**config.mk**
```make
export PLATFORM = asap7
export DESIGN_NAME = present_iter_core
export DESIGN_NICKNAME = d
export VERILOG_FILES = /design/src/rtl/present_iter_core.sv
export SDC_FILE = /design/constraint.sdc
export NUM_CORES = 1
export LEC_CHECK = 0
export BUFFER_PORTS_ARGS = -buffer_cell BUFx4_ASAP7_75t_R
export CAP_MARGIN = 0
export CELL_PAD_IN_SITES_DETAIL_PLACEMENT = 1
export CELL_PAD_IN_SITES_GLOBAL_PLACEMENT = 1
export CORE_ASPECT_RATIO = 1.4
export CORE_MARGIN = 1
export CORE_UTILIZATION = 38
export CORNER = BC
export DETAILED_ROUTE_END_ITERATION = 8
export GPL_TIMING_DRIVEN = 0
export PLACE_DENSITY = 0.8
export RECOVER_POWER = 100
export SLEW_MARGIN = 15
export SYNTH_ARGS = -nofsm -noshare
export SYNTH_HDL_FRONTEND = slang
export SYNTH_SLANG_ARGS = --single-unit
```
**constraint.sdc**
```tcl
# times in ps, capacitances in fF
create_clock -name clk -period 220 [get_ports clk]
set_clock_uncertainty 15 [all_clocks]
set_input_delay 11 -clock clk [delete_from_list [all_inputs] [get_ports clk]]
set_output_delay 11 -clock clk [all_outputs]
set_load 10 [all_outputs]
```
**src/rtl/present_iter_core.sv**
```systemverilog
// Iterative PRESENT encryption core, UNROLL rounds per clock, 80/128-bit key.
// Define PRESENT_ABORT_EN to add an abort input that cancels a running block.
module present_iter_core #(
  parameter int KEY_W  = 80,
  parameter int UNROLL = 1
) (
  input  logic             clk,
  input  logic             rst_n,
`ifdef PRESENT_ABORT_EN
  input  logic             abort,
`endif
  input  logic             in_valid,
  output logic             in_ready,
  input  logic [63:0]      in_data,
  input  logic [KEY_W-1:0] in_key,
  output logic             out_valid,
  input  logic             out_ready,
  output logic [63:0]      out_data
);

  if (KEY_W != 80 && KEY_W != 128) begin : g_bad_key
    $fatal(1, "present_iter_core: KEY_W must be 80 or 128");
  end
  if (UNROLL < 1 || UNROLL > 31) begin : g_bad_unroll
    $fatal(1, "present_iter_core: UNROLL must be 1..31");
  end

  typedef enum logic [1:0] {
    IDLE,
    RUN,
    DONE
  } state_e;

  // Nibble n of SBOX_T is S(n).
  localparam logic [63:0] SBOX_T = 64'h2174_8FE3_DA09_B65C;

  function automatic logic [3:0] sbox(input logic [3:0] x);
    return SBOX_T[4*x +: 4];
  endfunction

  function automatic logic [63:0] s_layer(input logic [63:0] s);
    logic [63:0] o;
    for (int n = 0; n < 16; n++) begin
      o[4*n +: 4] = sbox(s[4*n +: 4]);
    end
    return o;
  endfunction

  function automatic logic [63:0] p_layer(input logic [63:0] s);
    logic [63:0] o;
    o[63] = s[63];
    for (int i = 0; i < 63; i++) begin
      o[(16*i) % 63] = s[i];
    end
    return o;
  endfunction

  function automatic logic [KEY_W-1:0] key_upd(
    input logic [KEY_W-1:0] k,
    input logic [4:0]       r
  );
    logic [KEY_W-1:0] t;
    t = {k[KEY_W-62:0], k[KEY_W-1:KEY_W-61]};
    t[KEY_W-1 -: 4] = sbox(t[KEY_W-1 -: 4]);
    if (KEY_W == 128) begin
      t[KEY_W-5 -: 4] = sbox(t[KEY_W-5 -: 4]);
      t[66:62] = t[66:62] ^ r;
    end else begin
      t[19:15] = t[19:15] ^ r;
    end
    return t;
  endfunction

  state_e           state_q, state_d;
  logic [63:0]      st_q, st_d;
  logic [KEY_W-1:0] kr_q, kr_d;
  logic [4:0]       rc_q, rc_d;
  logic [63:0]      out_data_q, out_data_d;
  logic             out_valid_q, out_valid_d;

  logic [63:0]      st_rnd;
  logic [KEY_W-1:0] kr_rnd;
  logic [5:0]       r6;
  logic [5:0]       rc_sum;
  logic             last;
  logic             accept;
  logic             abort_w;

`ifdef PRESENT_ABORT_EN
  assign abort_w = abort;
`else
  assign abort_w = 1'b0;
`endif

  // Stages past round 31 pass state and key through untouched.
  always_comb begin
    st_rnd = st_q;
    kr_rnd = kr_q;
    r6     = '0;
    for (int j = 0; j < UNROLL; j++) begin
      r6 = {1'b0, rc_q} + 6'(j);
      if (r6 <= 6'd31) begin
        st_rnd = p_layer(s_layer(st_rnd ^ kr_rnd[KEY_W-1 -: 64]));
        kr_rnd = key_upd(kr_rnd, r6[4:0]);
      end
    end
  end

  assign rc_sum   = {1'b0, rc_q} + 6'(UNROLL);
  assign last     = rc_sum > 6'd31;
  assign in_ready = (state_q == IDLE) ||
                    (state_q == DONE && out_ready);
  assign accept   = in_valid && in_ready;

  always_comb begin
    state_d     = state_q;
    st_d        = st_q;
    kr_d        = kr_q;
    rc_d        = rc_q;
    out_data_d  = out_data_q;
    out_valid_d = out_valid_q;
    unique case (state_q)
      IDLE: ;
      RUN: begin
        if (abort_w) begin
          state_d = IDLE;
          rc_d    = 5'd1;
        end else if (last) begin
          out_data_d  = st_rnd ^ kr_rnd[KEY_W-1 -: 64];
          out_valid_d = 1'b1;
          state_d     = DONE;
          rc_d        = 5'd1;
        end else begin
          st_d = st_rnd;
          kr_d = kr_rnd;
          rc_d = rc_sum[4:0];
        end
      end
      DONE: begin
        if (out_ready) begin
          out_valid_d = 1'b0;
          state_d     = IDLE;
        end
      end
      default: state_d = IDLE;
    endcase
    // A load in DONE overrides the drop to IDLE (back-to-back).
    if (accept) begin
      st_d    = in_data;
      kr_d    = in_key;
      rc_d    = 5'd1;
      state_d = RUN;
    end
  end

  always_ff @(posedge clk or negedge rst_n) begin
    if (!rst_n) begin
      state_q     <= IDLE;
      st_q        <= '0;
      kr_q        <= '0;
      rc_q        <= 5'd1;
      out_data_q  <= '0;
      out_valid_q <= 1'b0;
    end else begin
      state_q     <= state_d;
      st_q        <= st_d;
      kr_q        <= kr_d;
      rc_q        <= rc_d;
      out_data_q  <= out_data_d;
      out_valid_q <= out_valid_d;
    end
  end

  assign out_data  = out_data_q;
  assign out_valid = out_valid_q;

endmodule

```
==> flow_summary.yaml, run 1 <==
die:
  rows: 101
  initial_core_util: 0.384
  fp.dieArea_um2: 637
  die_h_um: 29.5
  io_pins: 214
  fp.coreArea_um2: 533
  die_w_um: 21.6
routing:
  vias: 19800
  ant_nets: 0
  wire_per_inst_um: 3.13
  drc: 0
  via_per_inst: 7.28
  finalWirelength_um: 8500
  firstDrtPassIters: 5
  drt_iter0_markers: 538
yosys:
  syn_area_per_cell_um2: 0.148
  synthCells: 1387
  seq_area_frac_synth: 0.400
  yosysWarnings: 1
  syn_area_um2: 205
  ys_types: 33
  ys_ff_latch: 216
global_routing:
  grt_max_degree: 68
  busiest_layer: "M3"
  use_m3: 0.325
  grt_use_total: 0.140
  grt-ovfl-total: 0
  grt_use_m2: 0.283
  grt_pass1_vias: 17300
  grt_pass1_wl_um: 10700
  use_m4: 0.0267
sta:
  rsz0062_at_grt: "yes"
  hold_viol: 0
  drv_slew: 0
  setup_viol: 204
  fin_ws_ps: -21.4
  slew-limit-headroom: 0.168
  fin_crit_sh: 1.10
  post-route-min-period_ps: 241
  max_freq_ghz: 4.14
  max_slew.worst_pin.slew_ps: 266
cts:
  clk_latency_ps: 64
  cts_root_buffer: "BUFx8"
  clk_pin_slew_ps: 16
  ctsHtreeMaxLevel: 1
  numCtsBuffers: 13
  clock_sinks: 216
  tritoncts: "built"
  clockBufferDepth: 3
finish:
  nets: 2657
  layout_commonest_cell: "BUFx2"
  fin_util: 0.569
  drive_above_1_share: 0.568
  design_area_um2: 303
  diodes: 0
  syn2layout_area_growth_pct: 48.2
  final_cell_mix: "693 x BUFx2, 216 x DFFASRHQNx1, 216 x TIEHIx1"
  n_fill_cell: 3815
worst_setup_path:
  worst-path-max-fanout: 5
  startpoint_type: "flip-flop"
  arrival_ps: 274
  crit_path_end_kind: "flip-flop"
  critPathKind: "reg2reg"
  critical_path_required_ps: 253
status:
  outcome: "finished with violations"
  violations: "negative setup slack"
place:
  dp_worst_setup_slack_ps: -52.2
  port_buffers: 213
  gp_routability_congestion: 0.620
  place_hpwl_um: 5290
  postPlaceCellArea_um2: 244
job:
  max_cap_violations: 0
hold_path:
  hold_path_class: "in2reg"
-- critical path, stage by stage, from the launching register on --
cell,delay [ps]
DFFASRHQNx1,45
OR5x2,51
NAND3x2,17
AND2x4,22
INVx5,9
BUFx12f,15
BUFx12f,15
NOR2x2,8
AO221x2,17
-- cells by family (layout without fill, tap and decap cells) --
group                  after synthesis  after routing  synth area share
flip-flops                         216            216             0.400
XOR/XNOR                           219            219             0.172
buffers and inverters              242           1155            0.0636
AO/OA/AOI/OAI                      335            335             0.197
AND/OR/NAND/NOR                    374            374             0.168
other                                1            216          0.000214
-- Yosys cell counts (all sizes together) --
library cell  count  area, µm²
OA31              9       1.97
NOR3              9       1.44
AO32              4      0.467
AOI221            2      0.408
AND3             16       1.40
XNOR2           149       23.9
AO21             96       8.40
AO221           107       15.7
DFFASRHQN       216       81.9
OR2               1     0.0875
AND4              1      0.102
OAI21             3      0.350
AOI211            1      0.175
TIEHI             1     0.0437
XOR2             70       11.2
AOI21             5      0.583
OR4              46       4.69
OR3              31       2.71
OA211            80       9.33
BUF              74       5.66
NOR2            103       9.01
INV             168       7.36
NAND2            96       8.46
OA21             28       2.86
AND2             69       6.09
NAND3             1      0.292
OR5               1      0.131
-- repair_timing --
| item | 4_1_cts | 5_1_grt |
|---|---|---|
| hold buffers | 420 | 186 |
| setup buffers | 50 | 12 |
| pin swaps | 12 | 28 |
| resized for setup | 76 | 91 |
| endpoints found under the setup margin | 212 | 211 |
| hold endpoints to repair | 367 | 104 |
| gates cloned | 1 | 7 |
-- worst paths after layout --
kind	start	endpoint	slack (ps)	cells past startpoint
min in group asynchronous	rst_n	st_q[6]	7	6
setup reg to reg	rc_q[2]	st_q[18]	-21	8
hold reg to reg	out_data[62]	out_data[62]	33	1
setup / recovery	rc_q[2]	st_q[18]	-21	8
max in group asynchronous	rst_n	out_data[58]	24	7
hold / removal	in_key[35]	kr_q[35]	0.5	7
-- registers in the layout, indices dropped and copies added, names as in the netlist --
register,cells
rc_q,5
out_valid,1
st_q,64
out_data,64
state_q,2
kr_q,80
-- layout make-up --
class | count | area [µm²] | share of cell area
plain buffers | 74 | 9.42 | 0.0310
flip-flops and latches | 216 | 81.9 | 0.270
well taps | 202 | 5.89 | 0.0194
tie cells | 216 | 9.45 | 0.0311
clock inverters | 2 | 0.175 | 0.000577
repair buffers | 892 | 72.6 | 0.239
inverters | 168 | 7.41 | 0.0244
multi-input cells | 928 | 112 | 0.368
clock buffers | 19 | 4.90 | 0.0161
-- metal layers --
| metal | up-vias | wire length [µm] |
|---|---|---|
| M5 | 2 | 513 |
| M4 | 302 | 969 |
| M6 | 2 | 2 |
| M7 | - | 2 |
| M2 | 11000 | 2410 |
| M1 | 6754 | - |
| M3 | 1719 | 4600 |
-- metrics by stage --
step	instances	setup TNS [ps]	hold slack, ps
after floorplan	1602	-635	-29.8
after global placement	2017	-6013	16.4
after detailed placement	2020	-6063	3.20
after CTS	2512	-795	-22.5
after global routing	2717	-3396	-0.323
final	2717	-2500	0.549
Power of run 1 is not shown: default switching activity piles up to over one toggle a cycle in this logic, so the estimate is an artifact.
==> inputs of run 2 (changes only) <==
--- a/config.mk
+++ b/config.mk
@@ -5,6 +5,7 @@
 export SDC_FILE = /design/constraint.sdc
 export NUM_CORES = 1
 export LEC_CHECK = 0
+export ABC_AREA = 1
 export BUFFER_PORTS_ARGS = -buffer_cell BUFx4_ASAP7_75t_R
 export CAP_MARGIN = 0
 export CELL_PAD_IN_SITES_DETAIL_PLACEMENT = 1
@@ -13,6 +14,7 @@
 export CORE_MARGIN = 1
 export CORE_UTILIZATION = 38
 export CORNER = BC
+export CTS_BUF_LIST = BUFx4_ASAP7_75t_R BUFx8_ASAP7_75t_R BUFx16f_ASAP7_75t_R
 export DETAILED_ROUTE_END_ITERATION = 8
 export GPL_TIMING_DRIVEN = 0
 export PLACE_DENSITY = 0.8
==> run 2 against run 1 <==
Worst setup slack gained 1.8 ps; count of clock-buffer cells in the layout shrank 2; die area grew 18%; highest routed layer unchanged; largest cell class unchanged; via count grew 18%; the run ends with negative hold slack, negative setup slack unresolved; cell count grew 20%; sequential cell count is the same.
==> flow_summary.yaml, run 2 <==
cts:
  numCtsBuffers: 14
  cts_root_buffer: "BUFx8"
  ctsHtreeMaxLevel: 1
  tritoncts: "built"
  clk_pin_slew_ps: 18
  clock_sinks: 216
  clockBufferDepth: 3
  clk_latency_ps: 67
die:
  initial_core_util: 0.382
  io_pins: 214
  fp.coreArea_um2: 642
  die_w_um: 23.5
  rows: 111
  die_h_um: 32.1
  fp.dieArea_um2: 753
sta:
  fin_crit_sh: 1.09
  fin_hold_ws_ps: -2.87
  rsz0062_at_grt: "yes"
  max_slew.worst_pin.slew_ps: 263
  post-route-min-period_ps: 240
  tns_ps: -1328
  hold_viol: 8
  slew-limit-headroom: 0.179
  fin_ws_ps: -19.6
  setup_viol: 198
  drv_slew: 0
  max_freq_ghz: 4.17
worst_setup_path:
  timing.rr.end: "st_q[24]"
  crit_path_end_kind: "flip-flop"
  critPathKind: "reg2reg"
  arrival_ps: 273
  rr_startpoint: "state_q[1]"
  critPathLaunch: "state_q[1]"
  r2r_slack_ps: -20
  reg2reg_depth: 9
  critical_path_required_ps: 254
  worst-path-max-fanout: 8
  startpoint_type: "flip-flop"
global_routing:
  grt_pass1_wl_um: 12700
  grt-ovfl-total: 0
  grt_pass1_vias: 20900
  grt_use_total: 0.138
  grt_max_degree: 85
finish:
  layout.cells.non_filler: 3272
  drive_above_1_share: 0.445
  n_fill_cell: 4659
  nets: 3190
  largest_reg_flops: 80
  multi_input_area_um2: 150
  diodes: 0
  syn2layout_area_growth_pct: 46.0
  final_cell_mix: "662 x BUFx2, 222 x NOR2x1, 216 x DFFASRHQNx1, 216 x TIEHIx1, 213 x BUFx4"
  register_area_um2: 81.9
  fin_util: 0.558
  layout_commonest_cell: "BUFx2"
  largest-register: "kr_q"
hold_path:
  hold_path_class: "in2reg"
  min_from: "in_data[54]"
  min_path_cells: 7
  min_to: "st_q[54]"
routing:
  drc: 0
  via_per_inst: 7.13
  finalWirelength_um: 9770
  ant_nets: 0
  drt_iter0_markers: 420
  firstDrtPassIters: 4
  vias: 23300
  wire_per_inst_um: 2.99
yosys:
  synthTopCellsByArea: "DFFASRHQNx1 33%, OAI21x1 9.3%, NOR2x1 8.2%, AOI21x1 7.3%, NAND2x1 7.2%"
  seq_area_frac_synth: 0.334
  yosysWarnings: 1
  synthCells: 1809
  ys_ff_latch: 216
  syn_area_um2: 246
  synth_most_common_cell: "NOR2x1"
  yosys.area.top_type_share: 0.334
  ys_types: 32
  synth_top_cells_by_count: "230 x NOR2x1, 216 x DFFASRHQNx1, 203 x NAND2x1"
  syn_area_per_cell_um2: 0.136
  ys.flop_type: "DFFASRHQNx1"
  synthArstFlopShare: 1.00
  yosysTopAreaCell: "DFFASRHQNx1"
status:
  outcome: "finished with violations"
  violations: "negative hold slack, negative setup slack"
place:
  gp_routability_congestion: 0.635
  port_buffers: 213
  placed_cells: 2461
  place_hpwl_um: 6530
job:
  max_cap_violations: 0
==> run 2: cell count changes after synthesis, moves of 64 or more <==
cell / change
AO221x1: -96
AOI21x1: +148
AOI22x1: +65
NAND2x1: +108
NOR2x1: +127
OA211x2: -78
OAI21x1: +192
XNOR2x2: -64
==> run 2: worst max-delay path, stage by stage (launching register included) <==
cell	delay, ps
DFFASRHQNx1	48
OA21x2	26
AND2x4	19
INVx4	7
OA21x2	17
BUFx6f	18
BUFx12f	18
BUFx12f	15
AOI22x1	11
OAI21x1	9
==> run 2: layout make-up <==
type / instances / area share
Clock buffer: 17 / 0.0132
Sequential cell: 216 / 0.228
Buffer: 67 / 0.0294
Inverter: 208 / 0.0262
Multi-Input combinational cell: 1314 / 0.419
Timing Repair Buffer: 1005 / 0.238
Tap cell: 222 / 0.0181
Clock inverter: 7 / 0.00195
Tie cell: 216 / 0.0264
==> run 2: logic make-up (layout without fill, tap and decap cells) <==
group / count (synthesis) / count (layout) / synth area share
buffers and inverters: 278 / 1304 / 0.0627
and+or+nand+nor: 562 / 562 / 0.208
AOI/OAI and AO/OA: 589 / 589 / 0.289
other: 1 / 216 / 0.000178
DFF: 216 / 216 / 0.334
xor gates and xnor gates: 163 / 163 / 0.106
==> run 2: worst max-delay path by stage <==
| stage | to | slack, ps | cells after the start |
|---|---|---|---|
| finish | st_q[24] | -20 | 9 |
| global route | out_data[35] | -20 | 9 |
| CTS | in_ready | -8 | 3 |
| detailed placement | out_data[41] | -53 | 7 |
| global placement | out_data[41] | -50 | 7 |
| floorplan | kr_q[40] | -5 | 7 |
==> run 2: through the flow <==
stage / hold slack (ps) / worst slack, ps / area (µm²)
floorplan: -29.8 / -4.70 / 255
global placement: 16.0 / -50.5 / 283
detailed placement: 0.435 / -53.5 / 284
CTS: -27.3 / -7.87 / 336
global route: 0.0537 / -20.0 / 358
finish: -2.87 / -19.6 / 358
==> run 2: layer usage <==
layer	share of wire	vias to the layer above	wire [µm]	GRT usage
M7	0.0014	-	14	0.00198
M6	0.00082	8	8	0.00115
M5	0.040	15	393	0.0362
M4	0.11	268	1080	0.0227
M3	0.55	1770	5360	0.324
M2	0.30	13100	2920	0.279
M1	-	8228	-	-
==> run 2: what timing repair did <==
item / in CTS / in global routing
gates resized for setup: 71 / 119
cloned: 4 / 11
hold endpoints to repair: 362 / 88
hold buffers: 511 / 136
endpoints found under the setup margin: 212 / 193
setup buffers: 64 / 64
pin swaps: 9 / 32
Power of run 2 is left out for the same reason.
==> inputs of run 3 (changes only) <==
--- a/config.mk
+++ b/config.mk
@@ -5,7 +5,7 @@
 export SDC_FILE = /design/constraint.sdc
 export NUM_CORES = 1
 export LEC_CHECK = 0
-export ABC_AREA = 1
+export ABC_AREA = 0
 export BUFFER_PORTS_ARGS = -buffer_cell BUFx4_ASAP7_75t_R
 export CAP_MARGIN = 0
 export CELL_PAD_IN_SITES_DETAIL_PLACEMENT = 1
==> run 3 against run 2 <==
The run ends with negative hold slack, max-slew violations, negative setup slack unresolved; global-route usage grew 0.17 points; register-to-register slack is essentially flat; worst setup slack lost 19 ps; routed wire length shrank 13%; design area down 15%; via count down 15%; hold slack lost 1.5 ps; maximum frequency down 7.5%; cell count shrank 17%; non-clock buffer count fell by 100; largest cell class unchanged.
==> flow_summary.yaml, run 3 (synthesis gave the netlist of run 1 again) <==
status:
  outcome: "finished with violations"
  violations: "negative hold slack, max-slew violations, negative setup slack"
global_routing:
  grt_max_degree: 68
  grt_pass1_vias: 17300
  grt_pass1_wl_um: 10700
  grt-ovfl-total: 0
  grt_use_total: 0.140
sta:
  setup_viol: 200
  fin_hold_ws_ps: -4.36
  max_freq_ghz: 3.86
  drv_slew: 26
  rsz0062_at_grt: "yes"
  post-route-min-period_ps: 259
  max_slew.worst_pin.slew_ps: 325
  tns_ps: -2239
  slew-limit-headroom: -0.0153
  fin_ws_ps: -39.0
  fin_crit_sh: 1.18
  hold_viol: 4
die:
  fp.dieArea_um2: 637
  initial_core_util: 0.384
  io_pins: 214
  fp.coreArea_um2: 533
  rows: 101
  die_h_um: 29.5
  die_w_um: 21.6
finish:
  diodes: 0
  largest-register: "kr_q"
  layout.cells.non_filler: 2723
  design_area_um2: 306
  largest_reg_flops: 80
  drive_above_1_share: 0.568
  final_cell_mix: "631 x BUFx2, 216 x DFFASRHQNx1, 216 x TIEHIx1"
  layout_commonest_cell: "BUFx2"
  nets: 2663
  syn2layout_area_growth_pct: 49.2
routing:
  wire_per_inst_um: 3.12
  dr_wl_m4_um: 1020
  ant_nets: 0
  wl_m2_um: 2340
  firstDrtPassIters: 5
  finalWirelength_um: 8490
  highest-signal-layer: "M7"
  routed-wl-m3_um: 4620
  via_per_inst: 7.30
  drc: 0
  vias: 19900
  drt_iter0_markers: 603
worst_setup_path:
  path_cells: "BUFx2 -> BUFx2 -> BUFx2 -> BUFx4 -> BUFx2 -> BUFx2 -> BUFx2"
  startpoint_type: "input pin"
  crit_top_cell: "BUFx2"
  critical_path_required_ps: 233
  worst-path-max-fanout: 67
  critPathKind: "in2async"
  cpMaxStageDelayCell: "BUFx2"
  crit_path_end_kind: "async pin"
  cpPeakStageDelay_ps: 74
  arrival_ps: 272
cts:
  cts_root_buffer: "BUFx8"
  clockBufferDepth: 3
  clk_latency_ps: 66
  numCtsBuffers: 13
  tritoncts: "built"
  clk_pin_slew_ps: 25
  clock_sinks: 216
  ctsHtreeMaxLevel: 1
place:
  placed_cells: 2020
  place_hpwl_um: 5290
  port_buffers: 213
  postPlaceCellArea_um2: 244
  gp_routability_congestion: 0.620
job:
  max_cap_violations: 0
hold_path:
  hold_path_class: "in2reg"
==> run 3: cell count changes in the layout (fill, tap and decap cells not counted), sizes merged, moves of 64 or more <==
cell / delta
AO221: +106
NOR2: -127
BUF: -100
NAND2: -108
OA211: +78
XNOR2: +64
AOI21: -148
AOI22: -65
OAI21: -192
==> run 3: layer usage <==
metal / vias up / track usage
M7: - / 0
M6: 2 / 0
M5: 2 / 0.0378
M4: 312 / 0.0263
M3: 1834 / 0.328
M2: 11000 / 0.281
M1: 6766 / -
==> run 3: through the flow <==
stage,util,worst slack (ps)
finish,0.573,-39.0
global route,0.573,-23.9
CTS,0.537,-11.1
detailed placement,0.457,-52.2
global placement,0.455,-50.4
floorplan,-,-17.6
==> run 3: cell type report <==
cell class / count / area (µm²)
inverter: 168 / 7.44
sequential: 216 / 81.9
tap: 202 / 5.89
multi-input combinational: 928 / 112
buffer: 74 / 9.96
tie: 216 / 9.45
clock inverter: 4 / 0.292
timing repair buffer: 898 / 74.5
clock buffer: 17 / 4.43
fill: 3818 / 228
==> run 3: path summary, 6_finish.rpt <==
check | endpoint | startpoint | depth (start not counted) | slack [ps]
worst max-delay path | rc_q[0] | rst_n | 7 | -39
worst min-delay path | kr_q[35] | in_key[35] | 7 | -4
worst max register to register | kr_q[6] | rc_q[3] | 7 | -20
worst min register to register | out_data[62] | out_data[62] | 1 | 33
max in group clk | kr_q[6] | rc_q[3] | 7 | -20
min in group asynchronous | out_data[17] | rst_n | 6 | 5
==> run 3: critical path: cells and delay by family <==
family	cells	cell delay, ps
buffers and inverters	7	179
==> run 3: repair_timing <==
item	in CTS	in global routing
resized for setup	80	87
pin swaps	11	23
hold buffers	420	185
gates cloned	1	5
endpoints found under the setup margin	212	209
setup buffers	49	22
endpoints found under the hold margin	367	102
Power of run 3 is left out for the same reason.
